`src/rtl/ballot_box_arbiter.sv`:
```
// Election front-end: sequences REGISTER -> VOTING -> RESULT, rejects requests illegal for the
// current phase and round-robin issues legal ones, one per cycle, to the vote datapath.
module ballot_box_arbiter #(
    parameter int REG_CYCLES  = 100,
    parameter int VOTE_CYCLES = 100
) (
    input  logic        CLK,
    input  logic        RST,
    input  logic [3:0]  req,
    input  logic [7:0]  reqMode,
    input  logic [15:0] reqId,
    input  logic [7:0]  reqCand,
    output logic [3:0]  gnt,
    output logic [3:0]  rej,
    output logic        outValid,
    output logic [1:0]  outMode,
    output logic [5:0]  outUserID,
    output logic [1:0]  outCandidate,
    output logic [1:0]  phase,
    output logic        tallyStart
);

    localparam int TOTAL_CYCLES = REG_CYCLES + VOTE_CYCLES;
    localparam int CNT_W        = $clog2(TOTAL_CYCLES + 1);
    localparam logic [CNT_W-1:0] REG_END  = CNT_W'(REG_CYCLES);
    localparam logic [CNT_W-1:0] VOTE_END = CNT_W'(TOTAL_CYCLES);
    localparam logic [1:0] MODE_REGISTER = 2'b00;
    localparam logic [1:0] MODE_VOTE     = 2'b01;

    typedef enum logic [1:0] {
        PH_REGISTER = 2'b00,
        PH_VOTING   = 2'b01,
        PH_RESULT   = 2'b10
    } phase_t;

    logic [CNT_W-1:0] cnt_reg, cnt_next;
    phase_t           phase_reg, phase_cur;
    logic [1:0]       ptr_reg, ptr_next;
    logic [3:0]       mask_reg;
    logic [3:0]       gnt_reg, gnt_next;
    logic [3:0]       rej_reg, rej_next;
    logic             out_valid_reg, out_valid_next;
    logic [1:0]       out_mode_reg, out_mode_next;
    logic [5:0]       out_user_reg, out_user_next;
    logic [1:0]       out_cand_reg, out_cand_next;
    logic             tally_reg, tally_next;

    logic [1:0] mode_arr [4];
    logic [3:0] id_arr   [4];
    logic [1:0] cand_arr [4];
    logic [3:0] legal;
    logic [3:0] eligible;
    logic       found;
    logic [1:0] grant_idx;
    logic [1:0] scan_idx;

    // The phase for this edge comes from the count before it advances.
    always_comb begin
        phase_cur = PH_RESULT;
        if (cnt_reg < REG_END) begin
            phase_cur = PH_REGISTER;
        end else if (cnt_reg < VOTE_END) begin
            phase_cur = PH_VOTING;
        end
    end

    generate
        for (genvar gi = 0; gi < 4; gi++) begin : g_term
            assign mode_arr[gi] = reqMode[2*gi +: 2];
            assign id_arr[gi]   = reqId[4*gi +: 4];
            assign cand_arr[gi] = reqCand[2*gi +: 2];
            assign legal[gi]    = req[gi] &&
                ((phase_cur == PH_REGISTER && mode_arr[gi] == MODE_REGISTER) ||
                 (phase_cur == PH_VOTING   && mode_arr[gi] == MODE_VOTE));
        end
    endgenerate

    // Rejection ignores the grant mask: a stale-but-illegal request is still bounced.
    assign rej_next = req & ~legal;
    assign eligible = legal & ~mask_reg;

    always_comb begin : arbitrate
        found     = 1'b0;
        grant_idx = ptr_reg;
        scan_idx  = ptr_reg;
        for (int off = 1; off <= 4; off++) begin
            scan_idx = ptr_reg + 2'(off);
            if (!found && eligible[scan_idx]) begin
                found     = 1'b1;
                grant_idx = scan_idx;
            end
        end
    end

    always_comb begin : next_state
        gnt_next       = 4'b0000;
        ptr_next       = ptr_reg;
        out_valid_next = 1'b0;
        out_mode_next  = 2'b00;
        out_user_next  = 6'b000000;
        out_cand_next  = 2'b00;
        cnt_next       = (cnt_reg == VOTE_END) ? cnt_reg : cnt_reg + 1'b1;
        tally_next     = (phase_cur == PH_RESULT) && (phase_reg != PH_RESULT);
        if (found) begin
            gnt_next[grant_idx] = 1'b1;
            ptr_next            = grant_idx;
            out_valid_next      = 1'b1;
            out_mode_next       = mode_arr[grant_idx];
            out_user_next       = {grant_idx, id_arr[grant_idx]};
            out_cand_next       = (mode_arr[grant_idx] == MODE_VOTE) ? cand_arr[grant_idx] : 2'b00;
        end
    end

    always_ff @(posedge CLK) begin
        if (RST) begin
            cnt_reg       <= '0;
            phase_reg     <= PH_REGISTER;
            ptr_reg       <= 2'd3;
            mask_reg      <= 4'b0000;
            gnt_reg       <= 4'b0000;
            rej_reg       <= 4'b0000;
            out_valid_reg <= 1'b0;
            out_mode_reg  <= 2'b00;
            out_user_reg  <= 6'b000000;
            out_cand_reg  <= 2'b00;
            tally_reg     <= 1'b0;
        end else begin
            cnt_reg       <= cnt_next;
            phase_reg     <= phase_cur;
            ptr_reg       <= ptr_next;
            mask_reg      <= gnt_next;
            gnt_reg       <= gnt_next;
            rej_reg       <= rej_next;
            out_valid_reg <= out_valid_next;
            out_mode_reg  <= out_mode_next;
            out_user_reg  <= out_user_next;
            out_cand_reg  <= out_cand_next;
            tally_reg     <= tally_next;
        end
    end

    assign gnt          = gnt_reg;
    assign rej          = rej_reg;
    assign outValid     = out_valid_reg;
    assign outMode      = out_mode_reg;
    assign outUserID    = out_user_reg;
    assign outCandidate = out_cand_reg;
    assign phase        = phase_reg;
    assign tallyStart   = tally_reg;

endmodule

```
`config.mk`:
```
export PLATFORM = asap7
export DESIGN_NAME = ballot_box_arbiter
export DESIGN_NICKNAME = d
export VERILOG_FILES = /design/src/rtl/ballot_box_arbiter.sv
export SDC_FILE = /design/constraint.sdc
export NUM_CORES = 1
export LEC_CHECK = 0
export BUFFER_PORTS_ARGS = -buffer_cell BUFx2_ASAP7_75t_R
export CORE_MARGIN = 3
export CORE_UTILIZATION = 45
export CORNER = TC
export CTS_CLUSTER_SIZE = 10
export DETAILED_ROUTE_END_ITERATION = 12
export GPL_ROUTABILITY_DRIVEN = 0
export PLACE_DENSITY_LB_ADDON = 0.25
export SYNTH_ARGS = -nofsm -noshare
export SYNTH_HDL_FRONTEND = slang
export SYNTH_SLANG_ARGS = --single-unit
export TNS_END_PERCENT = 30
```
`constraint.sdc`:
```
# times in ps, capacitances in fF
create_clock -name CLK -period 550 [get_ports CLK]
set_clock_uncertainty 15 [all_clocks]
set_input_delay 110 -clock CLK [delete_from_list [all_inputs] [get_ports CLK]]
set_output_delay 110 -clock CLK [all_outputs]
set_load 5 [all_outputs]
```
==> Word-level counts from Yosys, hierarchy flattened <==
Index checks and enable logic that the tools add are counted.
{ "totals": {"regBits": 32, "in_bits": 38, "output_inout_bits": 22, "word_cells": 100} }
{ "classes": {"addsub": 4, "magnitude_cmp": 9, "eq_ne": 9, "mux": 30, "bitwise": 7, "n_reduce_logical": 31} }
{ "ops": {"columns": ["cell", "n"], "rows": [
  ["2-bit two-way mux", 10],
  ["1-bit logical AND", 17],
  ["2-bit by 3-bit less-than comparator with 1-bit output (second input constant)", 5],
  ["2-bit by 1-bit == test with 1-bit output (second input constant)", 6],
  ["2-bit zero test", 5],
  ["1-bit two-way mux", 10],
  ["8-bit by 1-bit adder with 8-bit output (second input constant)", 1],
  ["4-bit AND", 2],
  ["1-bit binary-select mux with 2-bit select", 4],
  ["2-bit binary-select mux with 2-bit select", 2],
  ["4-bit binary-select mux with 2-bit select", 1],
  ["8-bit == test (second input constant)", 1],
  ["8-bit by 7-bit less-than comparator with 1-bit output (second input constant)", 1],
  ["8-bit less-than comparator (second input constant)", 1],
  ["4-bit two-way mux", 2],
  ["4-bit NOT", 2],
  ["2-bit adder (second input constant)", 2],
  ["1-bit logical OR", 4],
  ["3-bit greater-or-equal comparator (second input constant)", 1],
  ["1-bit zero test", 3],
  ["2-bit NOT with 3-bit output", 1],
  ["3-bit OR reduction", 1],
  ["2-bit by 1-bit adder with 2-bit output (second input constant)", 1],
  ["1-bit demux with 2-bit select", 1],
  ["5 further kinds", 6]
]} }

==> Depth between registers and ports, before layout <==
Gate-level depths: netlist of run 1.
{ "logic_depth": {"ltp_word": 27, "mapped_depth": 10, "depth_no_buf": 8} }

==> Worst setup path after synthesis of run 1 <==
OpenSTA, ideal clock, no wires.
{ "synth_timing": {"path_kind": "reg-to-reg", "startpoint": "reg cnt_reg[3]", "endpoint": "reg out_user_reg[2], in the netlist outUserID[2]", "setup_time_ps": 20.2, "t_arrival_ps": 358.5, "required_ps": 514.8, "path_slack_ps": 156.2, "path_stages_with_launch": 10, "path_buffers": 1, "period_less_slack_ps": 393.8, "path_cell_list": "DFFHQNx1 -> AND3x1 -> NOR3x1 -> OA21x2 -> OR4x2 -> NAND2x1 -> OR3x1 -> BUFx2 -> AO21x1 -> AO22x1"} }
{ "synth_between": {"elab_chain_cells": 24, "word_cells_on_any_way": 51, "classes_between": "order compare (2); eq/ne (1); mux (21); bitwise (3); reduce/logical (24)"} }
{ "synth_lines": {"columns": ["element", "line_no", "source"], "rows": [
  ["start: declaration", "36", "logic [CNT_W-1:0] cnt_reg, cnt_next;"],
  ["start signal: assignment", "128", "cnt_reg <= cnt_next;"],
  ["8-bit less-than comparator", "62", "end else if (cnt_reg < VOTE_END) begin"],
  ["2-bit two-way mux", "62", null],
  ["2-bit two-way mux *", "60", "if (cnt_reg < REG_END) begin"],
  ["2-bit by 1-bit == test with 1-bit output / 2-bit zero test (equally long branches)", "74, 73", null],
  ["1-bit logical AND (on tied branches)", "74, 73", null],
  ["1-bit logical OR", "73", "((phase_cur == PH_REGISTER && mode_arr[gi] == MODE_REGISTER) ||"],
  ["1-bit logical AND", "72", "assign legal[gi] = req[gi] &&"],
  ["4-bit AND *", "80", "assign eligible = legal & ~mask_reg;"],
  ["[... 7 more ...]", null, null],
  ["1-bit logical AND", "88", "if (!found && eligible[scan_idx]) begin"],
  ["1-bit two-way mux", "88", null],
  ["1-bit zero test", "88", null],
  ["1-bit logical AND", "88", null],
  ["2-bit two-way mux", "88", null],
  ["2-bit NOT with 3-bit output (implied by the code)", "109", "out_user_next = {grant_idx, id_arr[grant_idx]};"],
  ["4-bit binary-select mux with 2-bit select", "109", null],
  ["4-bit two-way mux (implied by the code) (2 in series)", "109", null],
  ["end signal: assignment", "136", "out_user_reg <= out_user_next;"],
  ["end: declaration", "44", "logic [5:0] out_user_reg, out_user_next;"]
]} }
Every way passes the cells marked *; elsewhere a longest branch is shown, timed or not. The select of a mux whose other input is x is not followed.
A chain may end at the register's enable or synchronous reset.

==> Worst setup path in the final report of run 1 <==
{ "layout_timing": {"startpoint": "reg cnt_reg[3]", "endpoint": "reg out_cand_reg[0], in the netlist outCandidate[0]"} }
{ "layout_between": {"elab_chain_cells": 27, "word_cells_on_any_way": 56, "classes_between": "order compare (2); eq/ne (2); mux (24); bitwise (4); reduce/logical (24)"} }
{ "layout_lines": {"columns": ["element", "line_no", "source"], "rows": [
  ["8-bit less-than comparator", "62", null],
  ["2-bit two-way mux", "62", null],
  ["2-bit two-way mux *", "60", null],
  ["2-bit by 1-bit == test with 1-bit output / 2-bit zero test (equally long branches)", "74, 73", null],
  ["1-bit logical AND (on tied branches)", "74, 73", null],
  ["1-bit logical OR", "73", null],
  ["1-bit logical AND", "72", null],
  ["4-bit AND *", "80", null],
  ["[... 10 more ...]", null, null],
  ["1-bit logical AND", "88", null],
  ["2-bit two-way mux", "88", null],
  ["2-bit NOT with 3-bit output (implied by the code)", "110", "out_cand_next = (mode_arr[grant_idx] == MODE_VOTE) ? cand_arr[grant_idx] : 2'b00;"],
  ["2-bit binary-select mux with 2-bit select", "110", null],
  ["2-bit two-way mux (implied by the code) (2 in series)", "110", null],
  ["2-bit by 1-bit == test with 1-bit output", "110", null],
  ["1-bit NOT (no source line)", null, null],
  ["3-bit OR reduction (no source line)", null, null],
  ["end signal: assignment", "137", "out_cand_reg <= out_cand_next;"],
  ["end: declaration", "45", "logic [1:0] out_cand_reg, out_cand_next;"]
]} }
Marks and branches as above.

==> results of run 1 <==
cell usage after synthesis (all sizes together):
library cell / number
AO32: 1
NOR3: 4
AO22: 5
XNOR2: 2
NOR2: 5
OAI21: 5
TIELO: 1
OA21: 10
OR3: 9
OA211: 2
AOI21: 1
AND2: 13
AO21: 11
AO221: 2
NAND3: 3
AND4: 16
DFFHQN: 32
OR2: 7
AND5: 1
NAND2: 8
OA31: 7
OA221: 2
OR4: 3
INV: 37
BUF: 7
AND3: 13
XOR2: 1
cells by family (layout without fill, tap and decap cells):
logic type | after synthesis | in the layout | synth area share, %
simple gates | 82 | 82 | 30.9
buf+inv | 44 | 104 | 8.68
xor+xnor | 3 | 3 | 1.84
flops | 32 | 32 | 35.6
other cells | 1 | 1 | 0.167
compound gates | 46 | 46 | 22.8
area by class of cell:
class	instances	area [um^2]	share of cell area, %
Multi-Input combinational cell	131	14.6	44.4
Sequential cell	32	9.33	28.5
Timing Repair Buffer	59	4.30	13.1
Clock buffer	8	1.36	4.14
Inverter	37	1.62	4.94
Tie cell	1	0.0437	0.133
Tap cell	54	1.57	4.80
power by group through the flow:
stage	sequential, mW	combinational [mW]	clock (mW)
after floorplan	0.0784	0.0323	0
after global placement	0.0793	0.0412	0
after detailed placement	0.0793	0.0413	0
after CTS	0.0763	0.0414	0.0742
after global routing	0.0765	0.0432	0.0765
final	0.0763	0.0410	0.0738
final timing paths:
kind,cells after the start,slack [ps],to
worst min-delay path,1,44,tallyStart$_SDFF_PP0_
worst max-delay path,8,123,outCandidate[0]$_SDFF_PP0_
worst min register to register,1,44,tallyStart$_SDFF_PP0_
worst max register to register,8,123,outCandidate[0]$_SDFF_PP0_
worst max-delay path, delay by kind of cell (launching register included):
family | cells | cell delay, ps
AOI/OAI and AO/OA | 3 | 105
DFF | 1 | 79
and+or+nand+nor | 5 | 212
per-stage QoR:
| step | instances | setup WS [ps] |
|---|---|---|
| after global placement | 314 | 137 |
| after CTS | 322 | 126 |
| after floorplan | 208 | 156 |
| after global routing | 322 | 108 |
| after detailed placement | 314 | 129 |
| final | 322 | 123 |
routing by layer:
| metal | track usage (%) | vias to the layer above | part of all wire, % |
|---|---|---|---|
| M3 | 6.58 | 116 | 39 |
| M1 | - | 835 | - |
| M7 | 0 | - | 0 |
| M5 | 3.12 | 0 | 14 |
| M4 | 2.77 | 58 | 13 |
| M2 | 7.00 | 950 | 33 |
| M6 | 0 | 0 | 0 |
==> key figures, run 1 <==
Hold path
  – Hold Path Class: flop to flop
  – Critical hold path startpoint: phase[1]$_SDFF_PP0_

Synthesis
  – Synth Warn #: 1
  – Dominant cells by area after synthesis: DFFHQNx1 (36%), INVx1 (6.2%), AND4x1 (5.8%)
  – Synth area leader: DFFHQNx1
  – Mapped cell area: approximately 26 um^2
  – Synth cell types: 31
  – Seq/Total Area, Yosys: 35.6%
  – Cells after Synth: about 210
  – Synth Register Bits: 32
  – Top cell type's share of synthesized area: between 30 and 40%
  – Syn avg cell area: ~0.13 um^2
  – Syn Nets: between 200 and 250

Global routing
  – Total grt overflow: 0
  – First-pass GRT wire length: about 910 um
  – Vias in the first global route: 1859
  – Largest net degree at the start of global routing: 17
  – GRT Overall Usage: 3.91%

Clocking
  – CTS HTree Levels: 2
  – Root Buffer: BUFx2
  – Worst skew pair latency: 53 ps
  – Post-CTS Setup Bufs: 0
  – Clk buf depth: 2
  – Cts-stage hold buffer count: 0
  – Clock Sinks: 32
  – CTS tree: built
  – TritonCTS Buffers: 5
  – Post-CTS Resized: 0
  – Clock slew at reported path FFs: 34 ps

Detailed routing
  – DR WL M3: 237 um
  – DR DRC count: 0
  – DRT antenna net count: 0
  – Routed wire length: slightly above 600 um
  – Via count: ~2000
  – Drt pass-1 iters: 2
  – Wl on M2: 202 um
  – Via/cell ratio: approximately 6.1
  – Routed wire per std cell: about 1.9 um
  – Detail Route M4 WL: between 70 and 80 um
  – Iteration-0 DRC Markers: 64

Power and ir drop
  – Clock power frac: between 30 and 40%
  – P_int: 0.142 mW
  – Total power per unit cell area: between 5000 and 6000 mW/mm^2
  – Sw Pwr: slightly below 0.05 mW
  – Net Sw Frac: roughly 26%
  – Pleak: around 28 nW
  – Logic pwr share: between 20% and 30%
  – Max VDD drop: roughly 0.0016 V
  – Final Power: between 0.15 and 0.2 mW
  – Reg power frac: about 40%

Floorplanning
  – Rows: 27
  – Core footprint: between 50 and 60 um^2
  – Chip Width: approximately 14 um
  – Initial Utilization: 47.6%
  – Die ar.: approximately 190 um^2
  – Num ports: 60
  – Die Y: 13.6 um

STA
  – F_max: about 2300 MHz
  – Count of final setup violators: 0
  – Fin. max-slew vios: 0
  – Slew HR: between 60% and 70%
  – TNS Setup: 0 ps
  – Fin Hold WS: approximately 44 ps
  – Period minus WS final: roughly 430 ps
  – RSZ-0062 raised after global routing: no
  – Final Cycle Share: a little under 80%
  – Worst slew pin tran: between 90 and 100 ps
  – Final Hold Vio Count: 0

Finish
  – Post-route cell area: between 30 and 40 um^2
  – Commonest non-fill, non-tap cell in the layout: BUFx2
  – # diodes: 0
  – Max reg flops: 8
  – Fillcell total: around 320
  – Most frequent cells in the layout: BUFx2 (64), INVx1 (37), DFFHQNx1 (32)
  – Nets: 305
  – Post-route core utilization: about three fifths
  – Share of cells above drive strength 1: a little over two fifths
  – Area Growth Syn to Fin: 25.1%

Critical path
  – CP required: ~580 ps
  – Slowest stage cell, crit path: DFFHQNx1
  – CP max FO: 16
  – Worst setup SP type: flop
  – CP Class: flop to flop
  – Worst setup EP type: flop
  – CP arrival: approximately 450 ps
  – Largest stage delay, worst path: slightly below 80 ps
  – Worst setup path startpoint: cnt_reg[3]$_SDFFE_PP0N_
  – R2R Path Start: cnt_reg[3]$_SDFFE_PP0N_
  – Crit-path cells: AND3x1 > NOR3x1 > OA21x2 > OR4x2 > NAND2x1 > OR3x1 > AO221x1 > OA221x2

Place
  – Post-DP HPWL: about 520 um
  – Placed inst area: between 30 and 40 um^2
  – IO Port Bufs: between 50 and 60

Flow run
  – Max-cap viol count: 0

Outcome
  – Run status: completed
(Power assumes the default switching activity.)
==> inputs of run 2 (changes only) <==
==> constraint.sdc (replaced) <==
# times in ps, capacitances in fF
create_clock -name CLK -period 390 [get_ports CLK]
set_clock_uncertainty 15 [all_clocks]
set_input_delay 78 -clock CLK [delete_from_list [all_inputs] [get_ports CLK]]
set_output_delay 78 -clock CLK [all_outputs]
set_load 5 [all_outputs]
==> key figures, run 2 (synthesized netlist as in run 1, its figures left out) <==
Outcome
  – Run status: completed

Critical path
  – CP arrival: 403 ps
  – R2R Path Start: cnt_reg[3]$_SDFFE_PP0N_
  – RR Endpoint: outCandidate[0]$_SDFF_PP0_
  – Flop2flop setup slack: about 13 ps
  – Depth of the most critical reg-to-reg path: 9
  – CP max FO: 16
  – CP Class: flop to flop
  – Crit-path cells: AND4x2 > OR2x6 > OA21x2 > OR4x2 > NAND2x1 > OR3x1 > BUFx6f > AO221x1 > OA221x2
  – Worst setup SP type: flop
  – CP required: between 400 and 500 ps
  – Largest stage delay, worst path: between 70 and 80 ps
  – Slowest stage cell, crit path: DFFHQNx1
  – Worst setup EP type: flop

Detailed routing
  – DR WL M3: 272 um
  – Routed wire per std cell: a little under 2 um
  – Routed wire length: 636 um
  – DRT antenna net count: 0
  – Drt pass-1 iters: 4
  – DR DRC count: 0
  – Wl on M2: 205 um
  – Via/cell ratio: between 6 and 7
  – Iteration-0 DRC Markers: 43
  – Detail Route M4 WL: ~64 um
  – Via count: around 2000

STA
  – F_max: ~2700 MHz
  – Final Cycle Share: between 90% and 100%
  – TNS Setup: 0 ps
  – Period minus WS final: 377 ps
  – Slew HR: 72.5%
  – Fin. max-slew vios: 0
  – RSZ-0062 raised after global routing: no
  – Final Hold Vio Count: 0
  – Worst slew pin tran: 88.0 ps
  – Count of final setup violators: 0

Clocking
  – CTS tree: built
  – CTS HTree Levels: 2
  – Clk buf depth: 2
  – Root Buffer: BUFx2
  – Clock slew at reported path FFs: roughly 33 ps
  – Clock Sinks: 32
  – Worst skew pair latency: 51 ps
  – Cts-stage hold buffer count: 0
  – TritonCTS Buffers: 5

Finish
  – Nets: around 310
  – # diodes: 0
  – Area Growth Syn to Fin: 27.8%
  – Post-route core utilization: between 60% and 70%
  – Commonest non-fill, non-tap cell in the layout: BUFx2
  – Fillcell total: between 300 and 400
  – Share of cells above drive strength 1: approximately 45%
  – Most frequent cells in the layout: BUFx2 (64), INVx1 (37), DFFHQNx1 (32)
  – Max reg flops: 8

Floorplanning
  – Num ports: 60
  – Chip Width: around 14 um
  – Die Y: ~14 um
  – Rows: 27
  – Initial Utilization: between 40 and 50%
  – Die ar.: between 150 and 200 um^2
  – Core footprint: between 50 and 60 um^2

Hold path
  – Hold path endpoint: rej[3]$_SDFF_PP0_
  – Hold Path Depth: 2
  – Hold Path Class: input pin to flop
  – Critical hold path startpoint: req[3]

Place
  – Post-DP HPWL: between 500 and 600 um
  – IO Port Bufs: 59

Global routing
  – GRT Overall Usage: between 4 and 5%
  – Total grt overflow: 0
  – Vias in the first global route: 2015
  – Largest net degree at the start of global routing: 17
  – First-pass GRT wire length: slightly below 1 mm

Power and ir drop
  – Total power per unit cell area: between 7000 and 8000 mW/mm^2
  – Max VDD drop: 0.00201 V
  – Pleak: approximately 30 nW

Flow run
  – Max-cap viol count: 0
run 2: cell count changes in the layout (fill, tap and decap cells not counted), sizes merged:
cell | before | now
BUF | 67 | 75
INV | 37 | 38
run 2: worst max-delay path: cells and delay by family (launching register included):
family          cells  cell delay [ps]
buf+inv             1               22
flops               1               71
simple gates        5              169
compound gates      3               85
run 2: stage by stage:
| stage | hold slack (ps) | power, mW | instances | worst slack [ps] | area (um^2) |
|---|---|---|---|---|---|
| final | 21.9 | 0.253 | 331 | 13.5 | 33.5 |
| after global routing | 19.5 | 0.261 | 331 | 3.64 | 33.5 |
| after CTS | 20.8 | 0.255 | 331 | 7.97 | 33.5 |
| after detailed placement | 46.7 | 0.172 | 323 | 11.4 | 32.4 |
| after global placement | 46.2 | 0.172 | 323 | 17.2 | 32.4 |
| after floorplan | 45.6 | 0.156 | 208 | 1.33 | 26.3 |
run 2: worst max-delay path by stage:
stage	startpoint	end	slack, ps	cells past startpoint
floorplan	cnt_reg[4]$_SDFFE_PP0N_	outCandidate[0]$_SDFF_PP0_	1	9
global placement	cnt_reg[4]$_SDFFE_PP0N_	outCandidate[1]$_SDFF_PP0_	17	8
detailed placement	cnt_reg[4]$_SDFFE_PP0N_	outCandidate[0]$_SDFF_PP0_	11	8
CTS	cnt_reg[4]$_SDFFE_PP0N_	outCandidate[0]$_SDFF_PP0_	8	8
global route	cnt_reg[3]$_SDFFE_PP0N_	outCandidate[0]$_SDFF_PP0_	4	9
finish	cnt_reg[3]$_SDFFE_PP0N_	outCandidate[0]$_SDFF_PP0_	13	9
run 2: final cells by class:
type / instances / area (um^2) / share of cell area (%)
repair buffers: 68 / 5.15 / 15.4
inverters: 37 / 1.62 / 4.83
tie cells: 1 / 0.0437 / 0.131
multi-input cells: 131 / 14.7 / 43.9
well taps: 54 / 1.57 / 4.70
clock inverters: 1 / 0.0729 / 0.218
flip-flops and latches: 32 / 9.33 / 27.9
clock buffers: 7 / 1.01 / 3.00
run 2: what timing repair did:
item | in CTS | in global routing
hold endpoints to repair | 0 | 0
setup buffers | 0 | 0
setup endpoints to repair | 0 | 1
gates resized for setup | 0 | 1
run 2: power by group:
group          internal (mW)  total, mW  switching (mW)
Clock                 0.0502     0.0859          0.0357
Combinational         0.0296     0.0600          0.0303
Sequential             0.104      0.108         0.00381
run 2: layer usage:
layer  GRT usage (%)  up-vias  share of wire (%)
M7                 0        -                  0
M3              7.89      121                 43
M5              3.23        0                 15
M6                 0        0                  0
M2              7.05     1018                 32
M4              2.29       52                 10
M1                 -      853                  -
==> inputs of run 3 (changes only) <==
--- a/config.mk
+++ b/config.mk
@@ -6,8 +6,10 @@
 export NUM_CORES = 1
 export LEC_CHECK = 0
 export BUFFER_PORTS_ARGS = -buffer_cell BUFx2_ASAP7_75t_R
+export CELL_PAD_IN_SITES_DETAIL_PLACEMENT = 1
+export CELL_PAD_IN_SITES_GLOBAL_PLACEMENT = 1
 export CORE_MARGIN = 3
-export CORE_UTILIZATION = 45
+export CORE_UTILIZATION = 36
 export CORNER = TC
 export CTS_CLUSTER_SIZE = 10
 export DETAILED_ROUTE_END_ITERATION = 12
==> key figures, run 3 (synthesized netlist as in run 1, its figures left out) <==
Floorplanning
  – Initial Utilization: a little under two fifths
  – Core footprint: 68.7 um^2
  – Die Y: roughly 15 um
  – Rows: 30
  – Chip Width: approximately 15 um
  – Num ports: 60
  – Die ar.: ~210 um^2

Global routing
  – Total grt overflow: 0
  – GRT Overall Usage: 4.03%
  – First-pass GRT wire length: approximately 1.1 mm
  – Largest net degree at the start of global routing: 15
  – Vias in the first global route: around 2100

STA
  – F_max: around 2600 MHz
  – RSZ-0062 raised after global routing: no
  – Count of final setup violators: 0
  – Worst slew pin tran: just under 90 ps
  – Period minus WS final: approximately 380 ps
  – Final Hold Vio Count: 0
  – Slew HR: just over 70%
  – Fin Hold WS: 22.7 ps
  – Final Cycle Share: between 90% and 100%
  – TNS Setup: 0 ps
  – Fin. max-slew vios: 0

Flow run
  – Max-cap viol count: 0

Clocking
  – CTS HTree Levels: 2
  – Clock Sinks: 32
  – CTS tree: built
  – Clk buf depth: 2
  – Clock slew at reported path FFs: around 33 ps
  – Post-CTS Resized: 0
  – Worst skew pair latency: 52 ps
  – Post-CTS Setup Bufs: 0
  – Cts-stage hold buffer count: 0
  – TritonCTS Buffers: 5
  – Root Buffer: BUFx2

Finish
  – # diodes: 0
  – Post-route cell area: around 34 um^2
  – Layout Cells excl Fill: 340
  – Register area: just over 9 um^2
  – Share of cells above drive strength 1: roughly 45%
  – Multi-input gate area: about 15 um^2
  – Max reg flops: 8
  – Commonest non-fill, non-tap cell in the layout: BUFx2
  – Most frequent cells in the layout: BUFx2 (64), INVx1 (37), DFFHQNx1 (32)
  – Nets: around 320
  – Area Growth Syn to Fin: 28.4%
  – Fillcell total: ~510

Critical path
  – CP required: ~420 ps
  – CP arrival: 413 ps
  – CP delay by family, top: compound AO/OA/AOI/OAI gates
  – Worst setup SP type: flop
  – Worst setup EP type: flop
  – CP max FO: 6
  – Crit-path cells: AND4x2 > OA31x2 > OA31x2 > AO21x1 > NOR2x1 > OR3x1 > BUFx3 > AO21x1 > OA221x2
  – Slowest stage cell, crit path: DFFHQNx1
  – CP Class: flop to flop
  – Largest stage delay, worst path: about 72 ps
  – CP Buf/Inv Count: 1

Detailed routing
  – Via/cell ratio: roughly 6.2
  – Wl on M2: ~230 um
  – DR DRC count: 0
  – Routed wire length: 708 um
  – DRT antenna net count: 0
  – Drt pass-1 iters: 4
  – Routed wire per std cell: between 2 and 2.5 um
  – Iteration-0 DRC Markers: 15
  – Detail Route M4 WL: between 60 and 70 um
  – DR WL M3: 299 um
  – Via count: 2095

Place
  – Placed inst area: 32.8 um^2
  – Placed Cells: ~330
  – Post-DP HPWL: 600 um
  – IO Port Bufs: a little under 60

Outcome
  – Run status: completed

Power and ir drop
  – Total power per unit cell area: 7160 mW/mm^2
  – Pleak: a little under 30 nW
  – Max VDD drop: approximately 0.0016 V
  – Final Power: ~0.24 mW

Hold path
  – Hold Path Class: input pin to flop
[run 3: changes by cell type in the layout (fill, tap and decap cells not counted), sizes merged]
cell and delta:
INV -1, BUF +4
[run 3: path summary, 6_finish.rpt]
check                                              from                          to  slack, ps  cells after the start
worst min-delay path                             req[2]           rej[2]$_SDFF_PP0_         23                      2
worst max register to register  cnt_reg[4]$_SDFFE_PP0N_  outCandidate[1]$_SDFF_PP0_         10                      9
worst max-delay path            cnt_reg[4]$_SDFFE_PP0N_  outCandidate[1]$_SDFF_PP0_         10                      9
worst min register to register      phase[1]$_SDFF_PP0_       tallyStart$_SDFF_PP0_         45                      1
[run 3: where the power goes]
group / leakage [nW] / internal, mW / switching (mW) / total [mW]
sequential: 7.12 / 0.104 / 0.00376 / 0.108
clock: 1.09 / 0.0390 / 0.0337 / 0.0727
combinational: 21.5 / 0.0301 / 0.0308 / 0.0610
[run 3: final cells by class]
type | count | area share, %
Tie cell | 1 | 0.130
Inverter | 37 | 4.81
Timing Repair Buffer | 71 | 15.9
Tap cell | 60 | 5.20
Multi-Input combinational cell | 131 | 43.6
Clock buffer | 8 | 2.64
Sequential cell | 32 | 27.7
[run 3: per-stage QoR]
stage          utilization (%)  worst slack, ps
6_report                  49.0             10.5
3_3_place_gp              47.7             17.2
4_1_cts                   49.0             11.4
3_5_place_dp              47.7             16.1
5_1_grt                   49.0            0.535
2_1_floorplan                -             1.33
[run 3: per-layer routing]
layer / up-vias / part of all wire (%) / track usage [%]
M7: - / 0 / 0
M6: 0 / 0 / 0
M5: 6 / 15 / 3.63
M4: 59 / 9.7 / 2.21
M3: 117 / 42 / 7.29
M2: 1054 / 33 / 6.88
M1: 859 / - / -
